==> src/rtl/regfile_arb_pkg.sv <==
// Shared definitions for the two-requester register-file arbiter:
// controller state encoding and requester identifiers.
package regfile_arb_pkg;

  typedef enum logic [1:0] {
    StIdle   = 2'd0,
    StAccess = 2'd1,
    StDone   = 2'd2
  } state_e;

  localparam logic ReqA = 1'b0;
  localparam logic ReqB = 1'b1;

endpackage

==> src/rtl/regfile_arb_rr.sv <==
// Round-robin winner selection between requesters A and B.
// Optional feature macro REGARB_LOCK_EN: the last-granted requester keeps the
// grant while it holds its lock input and is still requesting.
module regfile_arb_rr
  import regfile_arb_pkg::*;
(
  input  logic a_req,
  input  logic b_req,
  input  logic last,
`ifdef REGARB_LOCK_EN
  input  logic a_lock,
  input  logic b_lock,
`endif
  output logic winner
);

  // Pick the requester that did not win last time when both are asking.
  always_comb begin
    winner = ReqA;
    if (a_req && b_req) begin
      winner = (last == ReqB) ? ReqA : ReqB;
    end else if (b_req) begin
      winner = ReqB;
    end
`ifdef REGARB_LOCK_EN
    if (last == ReqA && a_lock && a_req) begin
      winner = ReqA;
    end else if (last == ReqB && b_lock && b_req) begin
      winner = ReqB;
    end
`endif
  end

endmodule

==> src/rtl/regfile_arb.sv <==
// Arbiter granting two requesters serialized access to an external register
// file. Each transaction takes IDLE -> ACCESS -> DONE; the winner and its
// request fields are latched at grant so later input changes are ignored.
// Optional feature macro REGARB_LOCK_EN adds a_lock/b_lock grant holding.
module regfile_arb
  import regfile_arb_pkg::*;
#(
  parameter int unsigned DW = 16,
  parameter int unsigned AW = 3
) (
  input  logic          clk,
  input  logic          reset_n,
  input  logic          a_req,
  input  logic          a_wr,
  input  logic [AW-1:0] a_num,
  input  logic [DW-1:0] a_wdata,
  input  logic          b_req,
  input  logic          b_wr,
  input  logic [AW-1:0] b_num,
  input  logic [DW-1:0] b_wdata,
`ifdef REGARB_LOCK_EN
  input  logic          a_lock,
  input  logic          b_lock,
`endif
  input  logic [DW-1:0] rf_data_out,
  output logic          a_ack,
  output logic          b_ack,
  output logic [DW-1:0] rdata,
  output logic          rf_write,
  output logic [AW-1:0] rf_writenum,
  output logic [AW-1:0] rf_readnum,
  output logic [DW-1:0] rf_data_in
);

  state_e        state_q, state_d;
  logic          last_q;
  logic          win_q;
  logic          wr_q;
  logic [AW-1:0] num_q;
  logic [DW-1:0] wdata_q;
  logic [DW-1:0] rdata_q;
  logic          winner;
  logic          any_req;

  assign any_req = a_req | b_req;

  regfile_arb_rr u_rr (
    .a_req  (a_req),
    .b_req  (b_req),
    .last   (last_q),
`ifdef REGARB_LOCK_EN
    .a_lock (a_lock),
    .b_lock (b_lock),
`endif
    .winner (winner)
  );

  // Next-state logic for the three-phase transaction sequence.
  always_comb begin
    state_d = state_q;
    unique case (state_q)
      StIdle:   if (any_req) state_d = StAccess;
      StAccess: state_d = StDone;
      StDone:   state_d = StIdle;
      default:  state_d = StIdle;
    endcase
  end

  // State register; reset drops straight back to idle, aborting any access.
  always_ff @(posedge clk or negedge reset_n) begin
    if (!reset_n) begin
      state_q <= StIdle;
    end else begin
      state_q <= state_d;
    end
  end

  // Latch winner and its transaction at grant; capture read data on leaving ACCESS.
  always_ff @(posedge clk or negedge reset_n) begin
    if (!reset_n) begin
      last_q  <= ReqB;
      win_q   <= ReqA;
      wr_q    <= 1'b0;
      num_q   <= '0;
      wdata_q <= '0;
      rdata_q <= '0;
    end else begin
      if (state_q == StIdle && any_req) begin
        last_q  <= winner;
        win_q   <= winner;
        wr_q    <= (winner == ReqA) ? a_wr    : b_wr;
        num_q   <= (winner == ReqA) ? a_num   : b_num;
        wdata_q <= (winner == ReqA) ? a_wdata : b_wdata;
      end
      if (state_q == StAccess && !wr_q) begin
        rdata_q <= rf_data_out;
      end
    end
  end

  // Register-file drive only during ACCESS; acks only during DONE.
  always_comb begin
    rf_write    = 1'b0;
    rf_writenum = '0;
    rf_readnum  = '0;
    rf_data_in  = '0;
    a_ack       = 1'b0;
    b_ack       = 1'b0;
    if (state_q == StAccess) begin
      rf_write    = wr_q;
      rf_writenum = num_q;
      rf_readnum  = num_q;
      rf_data_in  = wdata_q;
    end
    if (state_q == StDone) begin
      a_ack = (win_q == ReqA);
      b_ack = (win_q == ReqB);
    end
  end

  assign rdata = rdata_q;

endmodule

==> config.mk <==
export PLATFORM = ihp-sg13g2
export DESIGN_NAME = regfile_arb
export DESIGN_NICKNAME = d
export VERILOG_FILES = /design/src/rtl/regfile_arb_pkg.sv /design/src/rtl/regfile_arb_rr.sv /design/src/rtl/regfile_arb.sv
export SDC_FILE = /design/constraint.sdc
export NUM_CORES = 1
export LEC_CHECK = 0
export ABC_AREA = 1
export BUFFER_PORTS_ARGS = -buffer_cell sg13g2_buf_2
export CORE_MARGIN = 17
export CORE_UTILIZATION = 44
export CTS_CLUSTER_DIAMETER = 50
export CTS_CLUSTER_SIZE = 4
export DETAILED_ROUTE_END_ITERATION = 8
export PLACE_DENSITY = 0.88
export REMOVE_ABC_BUFFERS = 1
export SYNTH_ARGS = -nofsm -noshare
export SYNTH_HDL_FRONTEND = slang
export SYNTH_HIERARCHICAL = 1
export SYNTH_SLANG_ARGS = --single-unit
==> constraint.sdc <==
create_clock -name clk -period 0.8 [get_ports clk]
set_input_delay 0.04 -clock clk [delete_from_list [all_inputs] [get_ports clk]]
set_output_delay 0.04 -clock clk [all_outputs]
set_load 0.005 [all_outputs]
Word level (Yosys, flattened, before mapping)
Cells that the tools add are included.

Register bits after elaboration: 40. Input port bits: 60.

Bitwise operators: 2. Reduce and logical (&&, ||, !) cells: 5. Mux-type cells: 13. Eq/ne operators: 3.

Operators by type and width (count): $mux W16 (2); $mux W1 (7); $mux W3 (2); $pmux W2 S2 (1); $logic_and A1 B1 Y1 (3); $eq A2 B1 Y1 const B (1); $eq A2 B2 Y1 const B (1); $logic_not A2 Y1 (1); $mux W2 (1); $ne A2 B2 Y1 const B (1); $logic_not A1 Y1 (1); $not A1 Y1 (1); $or A1 B1 Y1 (1).

Logic depth before layout (Yosys ltp)
Gate-level depths: netlist (run 1).

Depth in word-level cells: 3. Mapped depth: 8. Mapped depth without buffers: 7.

By module
Netlist (run 1), hierarchy kept.

Modules (own cells, without submodules): regfile_arb (instances 1, cells an instance 268, sequential area each 1959.6 µm², area each 3714.1 µm²); regfile_arb_rr (instances 1, cells an instance 2, sequential area each 0.0 µm², area each 21.8 µm²).

Worst setup path after synthesis (run 1)
OpenSTA, ideal clock, no wires.

Kind: reg2reg. Start: register last_q. End: register num_q[0]. Arrival: 0.631 ns. Cell stages (with the launch flop): 9. Clock period less this slack: 0.747 ns. Library setup time: 0.116 ns. Path slack: 0.053 ns. Cell sequence: dfrbpq_1 -> inv_1 -> a21oi_2 -> inv_1 -> buf_1 -> nand2_1 -> nand2_1 -> nand2_1 -> nand2_1.

Cells in the longest elaborated chain, start to end: 3.

RTL lines: start, declared (RTL line regfile_arb.sv:36) `logic last_q;`; start signal, assigned (RTL line regfile_arb.sv:81) `last_q <= ReqB;`; start signal, assigned (RTL line regfile_arb.sv:89) `last_q <= winner;`; $mux W1 (RTL line regfile_arb_rr.sv:21) `winner = (last == ReqB) ? ReqA : ReqB;`; $mux W1 (RTL line regfile_arb_rr.sv:20) `if (a_req && b_req) begin`; named net winner (RTL line regfile_arb.sv:42) `logic winner;`; $mux W3 (RTL line regfile_arb.sv:92) `num_q <= (winner == ReqA) ? a_num : b_num;`; end signal, assigned (RTL line regfile_arb.sv:92); end, declared (RTL line regfile_arb.sv:39) `logic [AW-1:0] num_q;`.

The timed path passes the listed nets, and every way through them passes these cells. A chain may end at the register's enable or synchronous reset.

Worst setup path in the final report (run 1)
Start: register state_q[1]. End: output rf_readnum[2].

Cells in the longest elaborated chain, start to end: 2.

RTL lines: start, declared (RTL line regfile_arb.sv:35) `state_e state_q, state_d;`; start signal, assigned (RTL line regfile_arb.sv:72) `state_q <= StIdle;`; start signal, assigned (RTL line regfile_arb.sv:74) `state_q <= state_d;`; $eq A2 B1 Y1 (RTL line regfile_arb.sv:109) `if (state_q == StAccess) begin`; $mux W3 (RTL line regfile_arb.sv:109); end, declared (RTL line regfile_arb.sv:31) `output logic [AW-1:0] rf_readnum,`.

Every way passes these cells.

==> run summary, run 1 <==
Share of layout cells above drive strength 1: 41.0%
Crit-path slowest cell: dfrbpq_2
Post-DP HPWL: 7.23 mm
Worst-Skew Late Latency: 0.22 ns
Tapcells: 0
CP Capture Type: output pin
Clk slew on worst S/H paths: 0.04 ns
First-pass GRT wire length: 14.3 mm
Distinct cells, synth: 16
Crit Path Max Fanout: 5
Clock buffer depth: 2
LEAKAGE: 196 nW
Fillers: 390
Worst reg2reg path depth: 8
# rows: 23
Via count: 2130
Die height: 126 µm
Area grow syn2layout: 49.1%
Max stage delay on crit path: 0.20 ns
Average wire per standard cell: 22.4 µm
Initial antenna violation count: 0
Synth Warn #: 4
DRT antenna net count: 0
Die area: 15900 µm²
Core Area: 7970 µm²
Final hold violations: 0
Gate Count Post-Synth: 270
TritonCTS sink count: 40
Ports: 101
Die X-Extent: 126 µm
Worst Skew: 0.00465 ns
Post-DR vias/cell: 5.05
RSZ-0062 raised after global routing: yes
Mapped Area: 3740 µm²
Worst path bufs/invs: 4
Final setup viols: 58
Initial Utilization: 46.9%
Count of input and output buffers: 100
Placer Congestion: 0.550
Drt pass-1 iters: 4
Max-cap check violation count: 0
Worst Tran Pin Value: 0.218 ns
Max-fanout violation count: 0
CTS tree: built
Worst setup path class: reg -> out
Setup ws final: -0.111 ns
Final core occ: 69.9%
Status: finished with violations
Number of DRC markers in iteration 0: 76
Max_slew headroom: 91.3%
Grt total ovfl: 0
H-tree Lvls: 3
CP Data Required Time: 0.76 ns
VDD IR max: 12.9 mV
Setup_tns: -3.05 ns
Hold Slack: 0.0432 ns
Worst min path class: in -> async
Crit start category: flip-flop
Final Max Tran Viols: 0
Crit path DAT: 0.87 ns
Post-route DRC: 0
Crit-path cells: inv_4 -> nand2_2 -> buf_8 -> buf_1 -> nor2b_2 -> buf_2
Yosys reg bits: 40
Sequential share of the synthesized area: 52.5%
Failing checks: negative setup slack
Tcrit/Tclk final: 114%
CTS Buf Count: 9
Via count of the first global-routing pass: 2186
Levels on crit path: 6
Ant. Diodes: 0
Largest net degree at the start of global routing: 9
Routed WL: 9.46 mm
Nets@finish: 484
Post-synthesis area per instance: 13.8 µm²
Power density cells: 1530 nW/µm²
Root buf cell: buf_4
Max Clk Rate: 1100 MHz
CP delay by family, top: buffers and inverters
Aggregate global-route resource usage: 8.10%
Fin crit period: 0.911 ns
Place WS: -0.0937 ns
## worst reg2reg max path: cells and delay by family (launching register included)
kind	cells	stage delay [ns]
buf+inv	3	0.25
simple gates	4	0.23
flops	1	0.19
compound gates	1	0.11
## registers in the layout, summed over array words and instances, names as in the netlist
name / flops
last_q: 1
num_q: 3
rdata: 16
state_q: 2
wdata_q: 16
win_q: 1
wr_q: 1
## routing by layer
| layer | global-route usage [%] | wire length [µm] | vias to the layer above |
|---|---|---|---|
| Metal5 | 0 | 0 | - |
| Metal2 | 23.0 | 5890 | 958 |
| Metal4 | 0.328 | 188 | 0 |
| Metal3 | 10.7 | 3380 | 26 |
| Metal1 | - | - | 1146 |
## report_power, final
| part | internal (mW) | switching [mW] |
|---|---|---|
| clock | 0.412 | 0.412 |
| sequential | 4.04 | 0.328 |
| combinational | 1.83 | 1.49 |
## cell type report
cell class / count / area (µm²) / area share, %
flip-flops and latches: 40 / 1970 / 35.3
repair buffers: 158 / 1760 / 31.7
multi-input cells: 207 / 1650 / 29.7
clock buffers: 9 / 131 / 2.34
inverters: 8 / 59.9 / 1.07
## final timing paths
check | from | slack, ns | to
min in group clk | a_wdata[9] | 0.07 | wdata_q[9]
max | state_q[1] | -0.11 | rf_readnum[2]
max in group asynchronous | reset_n | 0.47 | wdata_q[6]
min reg2reg | wdata_q[9] | 0.29 | wdata_q[9]
max reg2reg | last_q | -0.09 | wdata_q[2]
min | reset_n | 0.04 | rdata[15]
## metrics by stage
stage / instance area [µm²] / total power [mW] / instances
2_1_floorplan: 3590 / 5.57 / 255
3_3_place_gp: 4810 / 6.85 / 389
3_5_place_dp: 4810 / 6.96 / 389
4_1_cts: 5400 / 8.17 / 420
5_1_grt: 5570 / 9.02 / 422
6_report: 5570 / 8.51 / 422
## cell usage in the layout, fill, tap and decap left out, drive strengths merged
| master | synthesis | layout |
|---|---|---|
| dlygate4sd3 | 0 | 16 |
| inv | 8 | 8 |
| nand2 | 177 | 177 |
| nand3 | 2 | 2 |
| a21oi | 1 | 1 |
| and3 | 1 | 1 |
| nor2b | 19 | 19 |
| nor3 | 1 | 1 |
| nor2 | 6 | 6 |
| buf | 15 | 151 |
| dfrbpq | 40 | 40 |
## kinds of logic (layout without fill, tap and decap cells)
group | after synthesis | count (layout) | synth area share, %
AND/OR/NAND/NOR | 206 | 206 | 41.8
flip-flops | 40 | 40 | 52.5
AO/OA/AOI/OAI | 1 | 1 | 0.389
buffers and inverters | 23 | 175 | 5.34
## repair_timing
item | 4_1_cts | 5_1_grt
pin swaps | 2 | 3
hold endpoints to repair | 16 | 0
setup endpoints to repair | 42 | 64
cloned | 0 | 0
setup buffers | 6 | 4
resized for setup | 28 | 33
hold buffers | 16 | 0
## synth_stat cells
master / n / area, µm²
nor2_2: 3 / 32.7
nor3_1: 1 / 9.07
nand2_2: 3 / 32.7
nor2b_1: 19 / 172
buf_1: 9 / 65.3
inv_2: 3 / 21.8
buf_2: 2 / 18.1
nand2_1: 174 / 1260
buf_4: 3 / 43.5
nand3_1: 2 / 18.1
buf_8: 1 / 23.6
inv_1: 5 / 27.2
and3_1: 1 / 12.7
a21oi_2: 1 / 14.5
nor2_1: 3 / 21.8
dfrbpq_1: 40 / 1960
Power figures use the tool's default switching activity.
==> run 2, diff against run 1 <==
- CORE_ASPECT_RATIO: not set -> 0.75
==> run summary, run 2 (synthesis results as in run 1) <==
Worst Tran Pin Value: 0.214 ns
Post-DP HPWL: 7.27 mm
CTS Buf Count: 9
Status: finished with violations
Most frequent cells in the layout: 114 x nand2_1, 103 x buf_2, 63 x nand2_2, 37 x dfrbpq_1, 22 x buf_8
Final core occ: 74.9%
Max_slew headroom: 91.5%
Final hold violations: 0
Metal2 WL: 6.04 mm
Fillers: 343
Clock buffer depth: 2
Aggregate global-route resource usage: 8.36%
LEAKAGE: 188 nW
Failing checks: negative setup slack
Placer Congestion: 0.542
Layout Cells excl Fill: 421
Commonest non-fill, non-tap cell in the layout: nand2_1
H-tree Lvls: 3
Largest net degree at the start of global routing: 9
Max-cap check violation count: 0
TritonCTS sink count: 40
Tcrit/Tclk final: 113%
Die X-Extent: 140 µm
Grt total ovfl: 0
Routed wl Metal4: 518 µm
RSZ-0062 raised after global routing: yes
Count of input and output buffers: 100
CP Data Required Time: 0.91 ns
Crit path DAT: 1.01 ns
Worst min path class: in -> reg
First-pass GRT wire length: 14.6 mm
Worst Skew: 0.00795 ns
Ports: 101
Share of layout cells above drive strength 1: 54.6%
Post-DR vias/cell: 5.26
Via count: 2214
Root buf cell: buf_4
Die height: 114 µm
Tapcells: 0
Pwr Total: 9.20 mW
Core Area: 8020 µm²
WL Metal3: 4.24 mm
# rows: 20
Ant. Diodes: 0
Highest metal used: Metal4
Worst-Skew Late Latency: 0.23 ns
DRT antenna net count: 0
CTS tree: built
Cells after DPL: 388
Max Clk Rate: 1110 MHz
Final setup viols: 63
Fin crit period: 0.904 ns
Clk slew on worst S/H paths: 0.05 ns
Crit Path Max Fanout: 8
Setup ws final: -0.104 ns
Initial Utilization: 46.6%
Power density cells: 1530 nW/µm²
Post-route DRC: 0
Number of DRC markers in iteration 0: 108
Worst setup path class: reg -> reg
Final Max Tran Viols: 0
Average wire per standard cell: 25.6 µm
Nets@finish: 483
Drt pass-1 iters: 4
Crit start category: flip-flop
CP Capture Type: flip-flop
Max-fanout violation count: 0
Setup_tns: -4.09 ns
Area grow syn2layout: 60.8%
Routed WL: 10.8 mm
VDD IR max: 18.0 mV
Die area: 16000 µm²
Via count of the first global-routing pass: 2197
Initial antenna violation count: 0
Place WS: -0.0424 ns
-- run 2: changes by cell type in the layout (fill, tap and decap cells not counted), sizes merged --
| cell | delta |
|---|---|
| buf | -1 |
-- run 2: metal layers --
layer / global-route usage (%) / up-vias
Metal3: 12.2 / 75
Metal1: - / 1147
Metal2: 22.6 / 992
Metal5: 0 / -
Metal4: 0 / 0
-- run 2: path summary, 6_finish.rpt --
path,startpoint,end,slack (ns),cells past startpoint
setup reg to reg,state_q[0],wdata_q[14],-0.10,8
min in group asynchronous,reset_n,state_q[1],0.08,1
max in group asynchronous,reset_n,wdata_q[12],0.44,2
hold / removal,b_wdata[11],wdata_q[11],0.04,5
setup / recovery,state_q[0],wdata_q[14],-0.10,8
hold reg to reg,wdata_q[11],wdata_q[11],0.30,2
-- run 2: per-stage QoR --
stage / hold WS [ns] / area [µm²]
5_1_grt: 0.0314 / 6010
2_1_floorplan: 0.137 / 3590
4_1_cts: 0.0418 / 5560
3_3_place_gp: 0.203 / 4840
3_5_place_dp: 0.203 / 4840
6_report: 0.0436 / 6010
-- run 2: power by group --
part	switching [mW]	total (mW)	internal [mW]
Combinational	1.75	3.95	2.20
Sequential	0.348	4.39	4.04
Clock	0.449	0.861	0.412
Total	2.55	9.20	6.65
-- run 2: cell type report --
type | count | area (µm²) | share of cell area (%)
timing repair buffer | 157 | 2000 | 33.4
sequential | 40 | 1970 | 32.7
multi-input combinational | 207 | 1850 | 30.7
clock buffer | 9 | 131 | 2.18
inverter | 8 | 59.9 | 0.997
-- run 2: critical path, stage by stage (launching register included) --
cell,delay (ns)
dfrbpq_2,0.20
buf_1,0.10
inv_2,0.06
nand2_2,0.06
nor2_2,0.08
buf_8,0.10
buf_8,0.09
nand2_1,0.05
nand2_1,0.04
-- run 2: repair_timing --
item	4_1_cts	5_1_grt
setup endpoints to repair	43	64
pin swaps	15	17
hold endpoints to repair	16	0
resized for setup	52	74
setup buffers	5	4
hold buffers	16	0
==> run 3, diff against run 2 <==
- CORE_UTILIZATION: 44 -> 50
- PLACE_DENSITY: 0.88 -> 0.94
- SKIP_LAST_GASP: not set -> 1
- SLEW_MARGIN: not set -> 20
- clock period: 0.8 -> 1.1 ns (I/O delays scaled with it)
==> run summary, run 3 (synthesis results as in run 1) <==
Count of input and output buffers: 100
Average wire per standard cell: 22.9 µm
Cells after DPL: 380
Clock buffer depth: 2
Final setup viols: 0
Worst setup path class: reg -> out
Die X-Extent: 134 µm
Worst path bufs/invs: 3
Post-route DRC: 0
Place WS: 0.152 ns
CP Data Required Time: 1.04 ns
Worst Skew: 0.00648 ns
Max stage delay on crit path: 0.22 ns
H-tree Lvls: 3
Commonest non-fill, non-tap cell in the layout: nand2_1
Reg area: 1960 µm²
Die height: 109 µm
Setup ws final: 0.101 ns
Max-cap check violation count: 0
Power density cells: 1110 nW/µm²
Initial Utilization: 52.4%
Share of layout cells above drive strength 1: 30.9%
CTS tree: built
Via count of the first global-routing pass: 2189
Ant. Diodes: 0
VDD IR max: 16.1 mV
CP Capture Type: output pin
Die area: 14600 µm²
Ports: 101
Largest net degree at the start of global routing: 9
Final Max Tran Viols: 0
Status: finished, final reports clean
Max Clk Rate: 1000 MHz
LEAKAGE: 165 nW
Net Sw Frac: 27.0%
Number of DRC markers in iteration 0: 125
CTS Buf Count: 9
Worst min path class: in -> reg
Post-DP HPWL: 7.17 mm
Reg power frac: 56.6%
Crit Path Max Fanout: 5
Aggregate global-route resource usage: 8.87%
Crit-path cells: inv_2 -> nand2_2 -> buf_1 -> nor2b_1 -> buf_2
Crit start category: flip-flop
Via count: 2097
Internal power: 4.09 mW
Crit path DAT: 0.94 ns
Worst-Skew Late Latency: 0.23 ns
Setup_tns: 0 ns
TritonCTS sink count: 40
Routed WL: 9.24 mm
# rows: 19
Area grow syn2layout: 35.6%
Core Area: 7140 µm²
Worst Tran Pin Value: 0.226 ns
Hold Slack: 0.00943 ns
First-pass GRT wire length: 14.1 mm
Max-fanout violation count: 0
Grt total ovfl: 0
Post-DR vias/cell: 5.19
Fin crit period: 0.999 ns
Gate power share: 32.5%
NetSw: 1.51 mW
Most frequent cells in the layout: 174 x nand2_1, 105 x buf_2, 40 x dfrbpq_1, 19 x nor2b_1, 19 x buf_1
Layout Cells excl Fill: 404
DRT antenna net count: 0
Final hold violations: 0
CP delay by family, top: buffers and inverters
Initial antenna violation count: 0
Root buf cell: buf_4
Max_slew headroom: 91.0%
Drt pass-1 iters: 4
Nets@finish: 466
Clk slew on worst S/H paths: 0.04 ns
Placer Congestion: 0.566
Post-CTS setup buffer count: 0
Fillers: 348
Area of the multi-input gates: 1580 µm²
Tcrit/Tclk final: 90.8%
RSZ-0062 raised after global routing: no
Clock power share: 10.9%
Tapcells: 0
Crit-path slowest cell: dfrbpq_1
[run 3: cell types whose count changed in the layout (fill, tap and decap cells not counted), sizes merged]
cell	change
buf	-16
dlygate4sd3	-1
[run 3: metrics by stage]
step	instance area [µm²]	utilization, %	total power [mW]
final	5070	71.0	5.61
after global routing	5070	71.0	5.96
after CTS	5060	70.9	5.60
after detailed placement	4690	65.7	4.96
after global placement	4690	65.7	4.86
after floorplan	3590	-	4.05
[run 3: metal layers]
metal	track usage, %	routed length (µm)	part of all wire, %	up-vias
Metal5	0	0	0	-
Metal4	0.850	555	6.0	0
Metal3	13.6	3770	41	73
Metal2	22.1	4910	53	916
Metal1	-	-	-	1108
[run 3: worst min-delay path: stages]
cell and delay (ns):
buf_2 0.06, nand2_1 0.04, nand2_1 0.05
[run 3: worst paths after layout]
path / slack (ns) / start / depth (start not counted) / end
setup / recovery: 0.10 / state_q[1] / 5 / rf_data_in[15]
min in group asynchronous: 0.04 / reset_n / 1 / wdata_q[7]
hold / removal: 0.009 / rf_data_out[15] / 3 / rdata[15]
setup reg to reg: 0.15 / last_q / 8 / wdata_q[7]
hold reg to reg: 0.29 / num_q[0] / 2 / num_q[0]
max in group asynchronous: 0.66 / reset_n / 3 / rdata[10]
[run 3: area by class of cell]
class | count | area share, %
sequential | 40 | 38.7
clock buffer | 9 | 2.58
inverter | 8 | 0.967
multi-input combinational | 207 | 31.1
timing repair buffer | 140 | 26.6
[run 3: power by group through the flow]
| stage | Combinational, mW | Clock, mW | Sequential (mW) |
|---|---|---|---|
| 2_1_floorplan | 0.924 | 0 | 3.13 |
| 3_3_place_gp | 1.72 | 0 | 3.14 |
| 3_5_place_dp | 1.78 | 0 | 3.19 |
| 4_1_cts | 1.82 | 0.613 | 3.17 |
| 5_1_grt | 2.06 | 0.679 | 3.22 |
| 6_report | 1.82 | 0.610 | 3.17 |
[run 3: timing repair]
item,in CTS,in global routing
gates resized for setup,0,2
hold buffers,15,0
setup endpoints to repair,0,6
hold endpoints to repair,15,0
